[src/rtl/ov7670_capture_if.sv]
// ov7670_capture_if: camera byte stream in, frame buffer write port and status out.
interface ov7670_capture_if #(parameter int ADDR_W = 17);
    logic              cap_en;
    logic              vsync;
    logic              href;
    logic [7:0]        data;
    logic              we;
    logic [ADDR_W-1:0] wAddr;
    logic [11:0]       wData;
    logic              frame_done;
    logic              busy;
    modport master (output cap_en, vsync, href, data, input we, wAddr, wData, frame_done, busy);
    modport slave  (input cap_en, vsync, href, data, output we, wAddr, wData, frame_done, busy);
endinterface

[src/rtl/ov7670_capture.sv]
// ov7670_capture: packs OV7670 RGB565 byte pairs into RGB444 pixels written at y*H_PIX+x.
module ov7670_capture #(
    parameter int H_PIX   = 320,
    parameter int V_LINES = 240,
    parameter int ADDR_W  = 17
) (
    input logic clk,
    input logic reset_n,
    ov7670_capture_if.slave cam
);
    localparam int XW = $clog2(H_PIX + 1);
    localparam int YW = $clog2(V_LINES + 1);

    typedef enum logic [1:0] {S_SYNC, S_VBLK, S_CAPT, S_SKIP} state_t;
    state_t state, state_nx;

    logic          r_vsync, r_href, p_vsync, p_href;
    logic [7:0]    r_data, hi;
    logic [XW-1:0] x;
    logic [YW-1:0] y;
    logic          phase, line_pix, wrote;
    logic          v_rise, v_fall, h_fall, take, pix, fit;
    logic [ADDR_W-1:0] addr;

    assign v_rise   = r_vsync & ~p_vsync;
    assign v_fall   = ~r_vsync & p_vsync;
    assign h_fall   = p_href & ~r_href;
    assign take     = (state == S_CAPT) && r_href && !r_vsync;
    assign pix      = take && phase;
    assign fit      = (x < XW'(H_PIX)) && (y < YW'(V_LINES));
    assign addr     = ADDR_W'(y) * ADDR_W'(H_PIX) + ADDR_W'(x);
    assign cam.busy = (state == S_CAPT);

    // every state except vertical blanking leaves on a vsync rise
    always_comb begin
        state_nx = state;
        if (state == S_VBLK)
            state_nx = v_fall ? (cam.cap_en ? S_CAPT : S_SKIP) : S_VBLK;
        else if (v_rise)
            state_nx = S_VBLK;
    end

    always_ff @(posedge clk or negedge reset_n) begin
        if (!reset_n) begin
            state          <= S_SYNC;
            r_vsync        <= 1'b0;
            r_href         <= 1'b0;
            r_data         <= '0;
            p_vsync        <= 1'b0;
            p_href         <= 1'b0;
            hi             <= '0;
            x              <= '0;
            y              <= '0;
            phase          <= 1'b0;
            line_pix       <= 1'b0;
            wrote          <= 1'b0;
            cam.we         <= 1'b0;
            cam.wAddr      <= '0;
            cam.wData      <= '0;
            cam.frame_done <= 1'b0;
        end else begin
            state          <= state_nx;
            r_vsync        <= cam.vsync;
            r_href         <= cam.href;
            r_data         <= cam.data;
            p_vsync        <= r_vsync;
            p_href         <= r_href;
            cam.we         <= pix && fit;
            cam.frame_done <= (state == S_CAPT) && v_rise && wrote;
            if (pix && fit) begin
                cam.wAddr <= addr;
                cam.wData <= {hi[7:4], hi[2:0], r_data[7], r_data[4:1]};
                wrote     <= 1'b1;
            end
            if (state == S_VBLK && v_fall) begin
                x        <= '0;
                y        <= '0;
                phase    <= 1'b0;
                line_pix <= 1'b0;
                wrote    <= 1'b0;
            end else if (take) begin
                phase <= ~phase;
                if (!phase)
                    hi <= r_data;
                else begin
                    line_pix <= 1'b1;
                    if (x < XW'(H_PIX)) x <= x + 1'b1;
                end
            end else if (state == S_CAPT && h_fall) begin
                // a dangling high byte is dropped; empty lines do not advance y
                x        <= '0;
                phase    <= 1'b0;
                line_pix <= 1'b0;
                if (line_pix && y < YW'(V_LINES)) y <= y + 1'b1;
            end
        end
    end
endmodule

[src/flat_wrapper.sv]
// flat-port wrapper written by rule: the top's interface ports become plain ports
module ov7670_capture_flat 
#(
    parameter int H_PIX   = 320,
    parameter int V_LINES = 240,
    parameter int ADDR_W  = 17
)
  (clk, reset_n, cam_cap_en, cam_vsync, cam_href, cam_data, cam_we, cam_wAddr, cam_wData, cam_frame_done, cam_busy);
  ov7670_capture_if #(.ADDR_W(ADDR_W)) cam_i ();
  input logic clk;
  input logic reset_n;
  input wire logic [$bits(cam_i.cap_en)-1:0] cam_cap_en;
  input wire logic [$bits(cam_i.vsync)-1:0] cam_vsync;
  input wire logic [$bits(cam_i.href)-1:0] cam_href;
  input wire logic [$bits(cam_i.data)-1:0] cam_data;
  output wire logic [$bits(cam_i.we)-1:0] cam_we;
  output wire logic [$bits(cam_i.wAddr)-1:0] cam_wAddr;
  output wire logic [$bits(cam_i.wData)-1:0] cam_wData;
  output wire logic [$bits(cam_i.frame_done)-1:0] cam_frame_done;
  output wire logic [$bits(cam_i.busy)-1:0] cam_busy;
  assign cam_i.cap_en = cam_cap_en;
  assign cam_i.vsync = cam_vsync;
  assign cam_i.href = cam_href;
  assign cam_i.data = cam_data;
  assign cam_we = cam_i.we;
  assign cam_wAddr = cam_i.wAddr;
  assign cam_wData = cam_i.wData;
  assign cam_frame_done = cam_i.frame_done;
  assign cam_busy = cam_i.busy;
  ov7670_capture #(.H_PIX(H_PIX), .V_LINES(V_LINES), .ADDR_W(ADDR_W)) u_core (.clk(clk), .reset_n(reset_n), .cam(cam_i));
endmodule
[config.mk]
export PLATFORM = asap7
export DESIGN_NAME = ov7670_capture_flat
export DESIGN_NICKNAME = d
export VERILOG_FILES = /design/src/rtl/ov7670_capture_if.sv /design/src/rtl/ov7670_capture.sv /design/src/flat_wrapper.sv
export SDC_FILE = /design/constraint.sdc
export NUM_CORES = 1
export LEC_CHECK = 0
export ABC_AREA = 1
export BUFFER_PORTS_ARGS = -buffer_cell BUFx2_ASAP7_75t_R
export CAP_MARGIN = 5
export CORE_MARGIN = 0.75
export CORE_UTILIZATION = 36
export CORNER = WC
export CTS_BUF_LIST = BUFx8_ASAP7_75t_R
export DETAILED_ROUTE_END_ITERATION = 12
export HOLD_SLACK_MARGIN = 3.0
export PLACE_DENSITY = 0.57
export SYNTH_ARGS = -nofsm -noshare
export SYNTH_HDL_FRONTEND = slang
export SYNTH_SLANG_ARGS = --single-unit
[constraint.sdc]
# times in ps, capacitances in fF
create_clock -name clk -period 670 [get_ports clk]
set_input_delay 134 -clock clk [delete_from_list [all_inputs] [get_ports clk]]
set_output_delay 134 -clock clk [all_outputs]
set_load 2 [all_outputs]
==> results.sh, run 1 <==
export IMPL_cp_startpoint="u_core.y[2]"
export IMPL_power_leakage_nw=725.3
export IMPL_fmax_ghz=1.592
export IMPL_hp_class="primary input to register"
export IMPL_drv_slew=0
export IMPL_grt_start_max_net_pins=39
export IMPL_tns_ps=0
export IMPL_rsz0062_at_grt="false"
export IMPL_post_drt_via_cell_ratio=5.662
export IMPL_die_y_um=13.90
export IMPL_via_count=3437
export IMPL_final_antenna_net_count=0
export IMPL_fin_crit_ps=628.1
export IMPL_start_util_pct=36.85
export IMPL_first_pass_iters=2
export IMPL_synth_async_reset_ratio_pct=100.0
export IMPL_critPathMaxFanout=5
export IMPL_drtIter0Drc=53
export IMPL_max_cap_violations=0
export IMPL_worstMarginPinSlew_ps=203.2
export IMPL_area_growth_pct=19.44
export IMPL_hold_violations=0
export IMPL_cts_buffers=9
export IMPL_grt_pass1_vias=3337
export IMPL_critical_path_class="register to register"
export IMPL_io_buffers=44
export IMPL_die_w_um=13.90
export IMPL_drive_gt1_share_pct=23.60
export IMPL_synth_top_area_share_pct=49.30
export IMPL_ys_seq_elements=72
export IMPL_yosys_warnings=1
export IMPL_clock_root_buffer="BUFx8"
export IMPL_cts_reportedPaths_clkPinSlew_ps=23
export IMPL_antennaDiodeCount=0
export IMPL_dp_hpwl_um=675.6
export IMPL_syn_inst=384
export IMPL_hold_start="cam_data[5]"
export IMPL_insertion_delay_ps=75
export IMPL_min_period_over_period_pct=93.74
export IMPL_core_um2=150.2
export IMPL_synth_top_cell_by_area="DFFASRHQNx1"
export IMPL_cts_path_max_buffers=2
export IMPL_hold_slack_ps=57.82
export IMPL_final_common_cell="INVx1"
export IMPL_rows=45
export IMPL_seq_area_frac_synth_pct=49.30
export IMPL_synth_area_per_cell_um2=0.1442
export IMPL_cp_required_ps=716
export IMPL_cts_setup_buffers=0
export IMPL_gp_congestion=0.5331
export IMPL_cts_tree="built"
export IMPL_critPathArrivalTime_ps=674
export IMPL_grt_use_total_pct=6.273
export IMPL_outcome="finished clean"
export IMPL_cts_hold_repair_buffers=0
export IMPL_synthDistinctLibCells=36
export IMPL_drt_wl_total_um=907
export IMPL_finalSetupViolCount=0
export IMPL_ios=45
export IMPL_vdd_drop_max_uv=1001
export IMPL_relSlewSlack_pct=36.51
export IMPL_final_cell_mix="75 x INVx1, 72 x DFFASRHQNx1, 72 x TIEHIx1, 56 x BUFx2, 45 x NOR2x1"
export IMPL_startpoint_type="register"
export IMPL_grt_pass1_wl_mm=1.547
export IMPL_routedWlPerCell_um=1.494
export IMPL_synth_main_ff_cell="DFFASRHQNx1"
export IMPL_fin_nets=532
export IMPL_grt_overflow=0
export IMPL_synth_area_leaders="DFFASRHQNx1 49%, NOR2x1 7.1%, AO21x1 6.2%"
export IMPL_skew_ps=4.102
export IMPL_fp_dieArea_um2=193.2
export IMPL_regToRegStartpoint="u_core.y[2]"
export IMPL_endpoint_kind="register"
export IMPL_cts_sinks=72
export IMPL_powerDensity_nw_per_um2=2800
export IMPL_syn_area_um2=55.36
export IMPL_htreeDepth=3
export IMPL_remaining_drc_errors=0
export IMPL_postCtsResizedCells=0
power by group:
part           internal (mW)  switching (mW)  total, mW
clock network         0.0377          0.0355     0.0732
registers             0.0774         0.00454     0.0821
logic                 0.0117          0.0176     0.0298
total                  0.127          0.0576      0.185
cell type report:
class / instances / area [um2]
well taps: 90 / 2.624
clock buffers: 9 / 1.575
multi-input cells: 221 / 23.21
clock inverters: 6 / 0.3645
flip-flops and latches: 72 / 27.29
repair buffers: 58 / 4.257
tie cells: 72 / 3.149
fillers: 802 / 84.13
inverters: 79 / 3.645
sequential cells by signal, indices dropped and copies added (netlist names):
signal,cells
u_core.x,9
u_core.r_data,8
u_core.y,8
u_core.r_vsync,1
u_core.p_vsync,1
u_core.p_href,1
u_core.r_href,1
u_core.phase,1
u_core.cam.wAddr,17
u_core.hi,7
u_core.wrote,1
u_core.line_pix,1
u_core.cam.wData,12
u_core.cam.we,1
u_core.state,2
u_core.cam.frame_done,1
synth_stat cells (2+ instances only):
cell type and instances:
AND2x2 10, AND3x1 14, AND3x2 3, AO21x1 39, AOI211x1 2, AOI21x1 16
BUFx2 4, BUFx4f 2, BUFx6f 3, DFFASRHQNx1 72, FAx1 6, INVx1 72
INVx2 4, INVx4 3, NAND2x1 26, NAND3x1 3, NOR2x1 45, NOR2x2 5
OA21x2 8, OAI21x1 15, OR3x1 5, XNOR2x2 5, XOR2x2 9
worst max-delay path, stage by stage (launching register included):
cell	delay (ps)
DFFASRHQNx1	107
BUFx2	55
XOR2x2	58
NAND2x1	30
FAx1	87
INVx1	38
NOR3x1	35
NAND2x1	34
AOI21x1	27
NAND2x1	30
FAx1	61
AO21x1	36
cell families (layout without fill, tap and decap cells):
| family | after synthesis | count (layout) | synth area share (%) |
|---|---|---|---|
| AOI/OAI and AO/OA | 83 | 83 | 15.46 |
| xor gates and xnor gates | 14 | 14 | 4.056 |
| adders and majority gates | 6 | 6 | 2.212 |
| buffers and inverters | 90 | 152 | 8.691 |
| DFF | 72 | 72 | 49.30 |
| other | 1 | 72 | 0.07901 |
| and+or+nand+nor | 118 | 118 | 20.20 |
metrics by stage:
step / std cells / instance area [um2] / power [mW] / util (%) / setup WS, ps
final: 607 / 66.12 / 0.1852 / 44.01 / 41.92
after global routing: 607 / 66.12 / 0.1937 / 44.01 / 5.005
after CTS: 604 / 65.90 / 0.1877 / 43.86 / 13.56
after detailed placement: 589 / 63.96 / 0.1137 / 42.57 / 13.99
after global placement: 589 / 63.96 / 0.1133 / 42.57 / 37.00
after floorplan: 455 / 58.47 / 0.1061 / - / 1.884
per-layer routing:
metal | track usage [%] | wire [um]
M7 | 0 | 0
M6 | 0 | 0
M5 | 2.501 | 27
M4 | 2.122 | 50
M3 | 11.80 | 431
M2 | 14.50 | 397
worst paths after layout:
| check | endpoint | slack, ps | depth (start not counted) |
|---|---|---|---|
| worst max-delay path | u_core.cam.wAddr[15] | 42 | 11 |
| worst min-delay path | u_core.r_data[5] | 58 | 1 |
| worst max register to register | u_core.cam.wAddr[15] | 42 | 11 |
| worst min register to register | u_core.hi[7] | 83 | 1 |
| max in group asynchronous | u_core.x[0] | 411 | 2 |
| min in group asynchronous | u_core.hi[6] | 76 | 1 |
Power figures use the tool's default switching activity.
==> run 2: changes to the inputs <==
--- a/config.mk
+++ b/config.mk
@@ -8,7 +8,7 @@
 export ABC_AREA = 1
 export BUFFER_PORTS_ARGS = -buffer_cell BUFx2_ASAP7_75t_R
 export CAP_MARGIN = 5
-export CORE_MARGIN = 0.75
+export CORE_MARGIN = 1
 export CORE_UTILIZATION = 36
 export CORNER = WC
 export CTS_BUF_LIST = BUFx8_ASAP7_75t_R
==> constraint.sdc (replaced) <==
# times in ps, capacitances in fF
create_clock -name clk -period 670 [get_ports clk]
set_input_delay 134 -clock clk [delete_from_list [all_inputs] [get_ports clk]]
set_output_delay 134 -clock clk [all_outputs]
set_load 0.5 [all_outputs]
==> run 2 against run 1 <==
Sequential power about the same; flip-flop and latch count unchanged; global-route usage decreased by 0.69 points; combinational power decreased by 4%; design area increased by 0.24%; via count increased by 0.61%; clock power increased by 6.0%; non-clock buffer count decreased by 1; fmax about the same; count of clock-buffer cells in the layout unchanged; largest cell class unchanged; critical path depth increased by 1; register-to-register slack about the same.
==> results.sh, run 2 (synthesis results as in run 1) <==
export IMPL_drv_slew=0
export IMPL_critPathMaxFanout=2
export IMPL_die_y_um=14.40
export IMPL_routedWlPerCell_um=1.465
export IMPL_fp_dieArea_um2=207.4
export IMPL_cp_top_family="adder cells"
export IMPL_hold_slack_ps=57.60
export IMPL_crit_slowest_cell="DFFASRHQNx1"
export IMPL_rows=45
export IMPL_grt_pass1_wl_mm=1.514
export IMPL_min_period_over_period_pct=93.83
export IMPL_fmax_ghz=1.591
export IMPL_gp_congestion=0.5348
export IMPL_cts_buffers=9
export IMPL_worstMarginPinSlew_ps=235.4
export IMPL_cts_path_max_buffers=2
export IMPL_endpoint_kind="register"
export IMPL_htreeDepth=3
export IMPL_postCtsResizedCells=0
export IMPL_grt_overflow=0
export IMPL_cts_setup_buffers=0
export IMPL_final_antenna_net_count=0
export IMPL_reg2reg_slack_ps=41
export IMPL_relSlewSlack_pct=26.45
export IMPL_drive_gt1_share_pct=24.18
export IMPL_grt_use_total_pct=5.585
export IMPL_power_leakage_nw=729.3
export IMPL_cts_hold_repair_buffers=0
export IMPL_post_drt_via_cell_ratio=5.697
export IMPL_largest_reg_flops=17
export IMPL_first_pass_iters=3
export IMPL_reg_largest_list="u_core.cam.wAddr (17), u_core.cam.wData (12), u_core.x (9)"
export IMPL_drt_wl_total_um=889
export IMPL_die_w_um=14.40
export IMPL_path_buf_inv=2
export IMPL_crit_chain="NOR2x2 -> FAx1 -> INVx1 -> NAND2x1 -> FAx1 -> INVx1 -> NOR3x1 -> NAND2x1 -> AOI21x1 -> NAND2x1 -> FAx1 -> AO21x1"
export IMPL_fin_nets=531
export IMPL_ios=45
export IMPL_area_growth_pct=19.73
export IMPL_insertion_delay_ps=76
export IMPL_max_cap_violations=0
export IMPL_grt_start_max_net_pins=50
export IMPL_final_cell_mix="72 x INVx1, 72 x DFFASRHQNx1, 72 x TIEHIx1, 55 x BUFx2, 45 x NOR2x1"
export IMPL_hp_class="primary input to register"
export IMPL_hold_violations=0
export IMPL_utilization_pct=44.11
export IMPL_critical_path_class="register to register"
export IMPL_via_count=3458
export IMPL_clock_root_buffer="BUFx8"
export IMPL_powerDensity_nw_per_um2=2839
export IMPL_critPathArrivalTime_ps=676
export IMPL_io_buffers=44
export IMPL_setup_ws_ps=41.33
export IMPL_finalSetupViolCount=0
export IMPL_fin_crit_ps=628.7
export IMPL_core_um2=150.2
export IMPL_drtIter0Drc=89
export IMPL_grt_pass1_vias=3333
export IMPL_skew_ps=4.294
export IMPL_cts_sinks=72
export IMPL_remaining_drc_errors=0
export IMPL_max_stage_delay_ps=101
export IMPL_startpoint_type="register"
export IMPL_regMostFlops="u_core.cam.wAddr"
export IMPL_vdd_drop_max_uv=997.7
export IMPL_rsz0062_at_grt="false"
export IMPL_cts_reportedPaths_clkPinSlew_ps=23
export IMPL_outcome="finished clean"
export IMPL_cp_required_ps=717
export IMPL_start_util_pct=36.85
export IMPL_dp_hpwl_um=683.8
export IMPL_cts_tree="built"
export IMPL_antennaDiodeCount=0
export IMPL_tns_ps=0
export IMPL_place_ws_ps=26.31
run 2: metal layers:
layer | GRT usage [%] | routed length, um | share of wire, % | vias to the layer above
M7 | 0 | 0 | 0 | -
M3 | 10.66 | 425 | 48 | 119
M4 | 2.728 | 67 | 7.5 | 34
M1 | - | - | - | 1357
M2 | 12.52 | 374 | 42 | 1948
M6 | 0 | 0 | 0 | 0
M5 | 1.520 | 22 | 2.5 | 0
run 2: worst reg2reg max path, stage delays in order, from the launching register on:
cell and delay, ps:
DFFASRHQNx1 101, NOR2x2 31, FAx1 53, INVx1 34, NAND2x1 34, FAx1 83
INVx1 40, NOR3x1 37, NAND2x1 35, AOI21x1 27, NAND2x1 31, FAx1 59
AO21x1 35
run 2: path summary, 6_finish.rpt:
path                       cells past startpoint          start                    to
max                                           12    u_core.y[2]  u_core.cam.wAddr[15]
min                                            1    cam_data[5]      u_core.r_data[5]
max reg2reg                                   12    u_core.y[2]  u_core.cam.wAddr[15]
min reg2reg                                    1  u_core.r_href         u_core.p_href
max in group asynchronous                      2        reset_n         u_core.cam.we
min in group asynchronous                      1        reset_n  u_core.cam.wData[10]
run 2: per-stage QoR:
stage,instances,cell area [um2],power [mW]
after floorplan,455,58.47,0.1049
after CTS,605,66.13,0.1907
after global routing,607,66.28,0.1962
final,607,66.28,0.1882
after detailed placement,589,63.99,0.1124
after global placement,589,63.99,0.1119
run 2: area by class of cell:
cell class / count / area, um2
inverter: 79 / 3.645
tap: 90 / 2.624
sequential: 72 / 27.29
clock buffer: 9 / 1.575
fill: 766 / 83.97
clock inverter: 7 / 0.5686
timing repair buffer: 57 / 4.214
multi-input combinational: 221 / 23.21
tie: 72 / 3.149
run 2: power by group:
group | internal (mW) | switching [mW] | total [mW] | leakage (nW)
sequential | 0.0774 | 0.00447 | 0.0820 | 142
combinational | 0.0117 | 0.0163 | 0.0285 | 549
clock | 0.0394 | 0.0381 | 0.0776 | 38.5
==> run 3: changes to the inputs <==
--- a/config.mk
+++ b/config.mk
@@ -14,7 +14,7 @@
 export CTS_BUF_LIST = BUFx8_ASAP7_75t_R
 export DETAILED_ROUTE_END_ITERATION = 12
 export HOLD_SLACK_MARGIN = 3.0
-export PLACE_DENSITY = 0.57
+export PLACE_DENSITY = 0.55
 export SYNTH_ARGS = -nofsm -noshare
 export SYNTH_HDL_FRONTEND = slang
 export SYNTH_SLANG_ARGS = --single-unit
==> constraint.sdc (replaced) <==
# times in ps, capacitances in fF
create_clock -name clk -period 731 [get_ports clk]
set_input_delay 146.2 -clock clk [delete_from_list [all_inputs] [get_ports clk]]
set_output_delay 146.2 -clock clk [all_outputs]
set_load 0.5 [all_outputs]
==> run 3 against run 2 <==
Sequential power fell by 8.3%; cell count down 0.82%; sequential share of layout area grew 0.073 points; core utilization shrank 0.078 points; die area did not move; wire length up 1.0%; critical path depth did not move; critical endpoint unchanged.
==> results.sh, run 3 (synthesis results as in run 1) <==
export IMPL_cts_buffers=9
export IMPL_grt_overflow=0
export IMPL_cts_path_max_buffers=2
export IMPL_min_to="u_core.r_data[0]"
export IMPL_r2r_end="u_core.cam.wAddr[15]"
export IMPL_htreeDepth=3
export IMPL_cts_tree="built"
export IMPL_finalSetupViolCount=0
export IMPL_cp_required_ps=777
export IMPL_hold_slack_ps=69.82
export IMPL_start_util_pct=36.85
export IMPL_drt_wl_total_um=898
export IMPL_utilization_pct=44.04
export IMPL_antennaDiodeCount=0
export IMPL_rr_worst_depth=12
export IMPL_tns_ps=0
export IMPL_hp_class="primary input to register"
export IMPL_regMostFlops="u_core.cam.wAddr"
export IMPL_power_leakage_nw=724.2
export IMPL_fin_crit_ps=674.6
export IMPL_worstMarginPinSlew_ps=213.2
export IMPL_rows=45
export IMPL_startpoint_type="register"
export IMPL_grt_start_max_net_pins=46
export IMPL_core_um2=150.2
export IMPL_critical_path_class="register to register"
export IMPL_fillCellCount=788
export IMPL_die_w_um=14.40
export IMPL_fmax_ghz=1.482
export IMPL_gp_congestion=0.5456
export IMPL_cts_hold_repair_buffers=0
export IMPL_reg_largest_list="u_core.cam.wAddr (17), u_core.cam.wData (12), u_core.x (9)"
export IMPL_dp_hpwl_um=676.5
export IMPL_clkPwrFrac_pct=43.6
export IMPL_routedWlPerCell_um=1.492
export IMPL_skew_ps=4.298
export IMPL_critPathArrivalTime_ps=721
export IMPL_setup_ws_ps=56.36
export IMPL_reg2reg_slack_ps=56
export IMPL_vdd_drop_max_uv=880.3
export IMPL_grt_pass1_vias=3260
export IMPL_area_growth_pct=19.52
export IMPL_p_int_mw=0.1269
export IMPL_postCtsResizedCells=0
export IMPL_die_y_um=14.40
export IMPL_endpoint_kind="register"
export IMPL_place_ws_ps=48.81
export IMPL_max_cap_violations=0
export IMPL_min_period_over_period_pct=92.29
export IMPL_rsz0062_at_grt="false"
export IMPL_clock_root_buffer="BUFx8"
export IMPL_fin_nets=526
export IMPL_cts_reportedPaths_clkPinSlew_ps=23
export IMPL_io_buffers=44
export IMPL_remaining_drc_errors=0
export IMPL_critPathMaxFanout=3
export IMPL_largest_reg_flops=17
export IMPL_via_count=3406
export IMPL_drv_slew=0
export IMPL_relSlewSlack_pct=33.37
export IMPL_post_drt_via_cell_ratio=5.658
export IMPL_first_pass_iters=2
export IMPL_insertion_delay_ps=76
export IMPL_drive_gt1_share_pct=23.44
export IMPL_hold_violations=0
export IMPL_fp_dieArea_um2=207.4
export IMPL_cts_sinks=72
export IMPL_drtIter0Drc=93
export IMPL_regToRegStartpoint="u_core.y[1]"
export IMPL_seqPwrFrac_pct=41.9
export IMPL_grt_use_total_pct=5.655
export IMPL_pwr_share_comb_pct=14.5
export IMPL_final_cell_mix="72 x INVx1, 72 x DFFASRHQNx1, 72 x TIEHIx1, 50 x BUFx2, 45 x NOR2x1"
export IMPL_grt_pass1_wl_mm=1.537
export IMPL_final_antenna_net_count=0
export IMPL_whs_path_depth=1
export IMPL_hold_start="cam_data[0]"
export IMPL_outcome="finished clean"
export IMPL_powerDensity_nw_per_um2=2712
export IMPL_ios=45
export IMPL_p_sw_share_pct=28.87
export IMPL_power_switching_mw=0.05180
export IMPL_cts_setup_buffers=0
## run 3: cell count changes in the layout (fill, tap and decap cells not counted), sizes merged
cell  before  now
INV       86   83
BUF       66   64
## run 3: cell type report
cell class / count / area (um2) / share of cell area, %
clock inverters: 4 / 0.3208 / 0.4848
well taps: 90 / 2.624 / 3.967
repair buffers: 52 / 3.820 / 5.773
multi-input cells: 221 / 23.21 / 35.08
tie cells: 72 / 3.149 / 4.760
clock buffers: 12 / 2.100 / 3.173
flip-flops and latches: 72 / 27.29 / 41.25
inverters: 79 / 3.645 / 5.509
## run 3: worst max path at each step
stage           startpoint              endpoint  slack [ps]  cells after the start
2_1_floorplan  u_core.y[3]  u_core.cam.wAddr[15]          60                     12
3_3_place_gp   u_core.y[1]  u_core.cam.wAddr[15]          67                     12
3_5_place_dp   u_core.y[1]  u_core.cam.wAddr[15]          49                     12
4_1_cts        u_core.y[1]  u_core.cam.wAddr[15]          48                     12
5_1_grt        u_core.y[1]  u_core.cam.wAddr[15]           9                     12
6_report       u_core.y[1]  u_core.cam.wAddr[15]          56                     12
## run 3: worst max-delay path, stage by stage, from the launching register on
cell and delay (ps):
DFFASRHQNx1 93, INVx1 48, FAx1 47, INVx1 44
NAND2x1 25, FAx1 112, INVx1 46, NOR3x1 39
NAND2x1 34, AOI21x1 27, NAND2x1 30, FAx1 62
AO21x1 36
## run 3: through the flow
stage,power [mW],cell area [um2],cells
finish,0.1794,66.16,602
global route,0.1866,66.16,602
CTS,0.1817,66.16,602
detailed placement,0.1028,63.74,586
global placement,0.1025,63.74,586
floorplan,0.09620,58.47,455
## run 3: per-layer routing
metal	track usage [%]	routed length [um]
M2	13.31	388
M3	10.46	422
M4	2.198	61
M5	1.875	26
M6	0	0
M7	0	0
## run 3: power by group through the flow
stage               logic, mW  registers, mW  clock network (mW)
global placement       0.0259         0.0766                   0
floorplan              0.0200         0.0762                   0
finish                 0.0261         0.0752              0.0782
detailed placement     0.0261         0.0767                   0
CTS                    0.0263         0.0753              0.0801
global route           0.0281         0.0757              0.0828
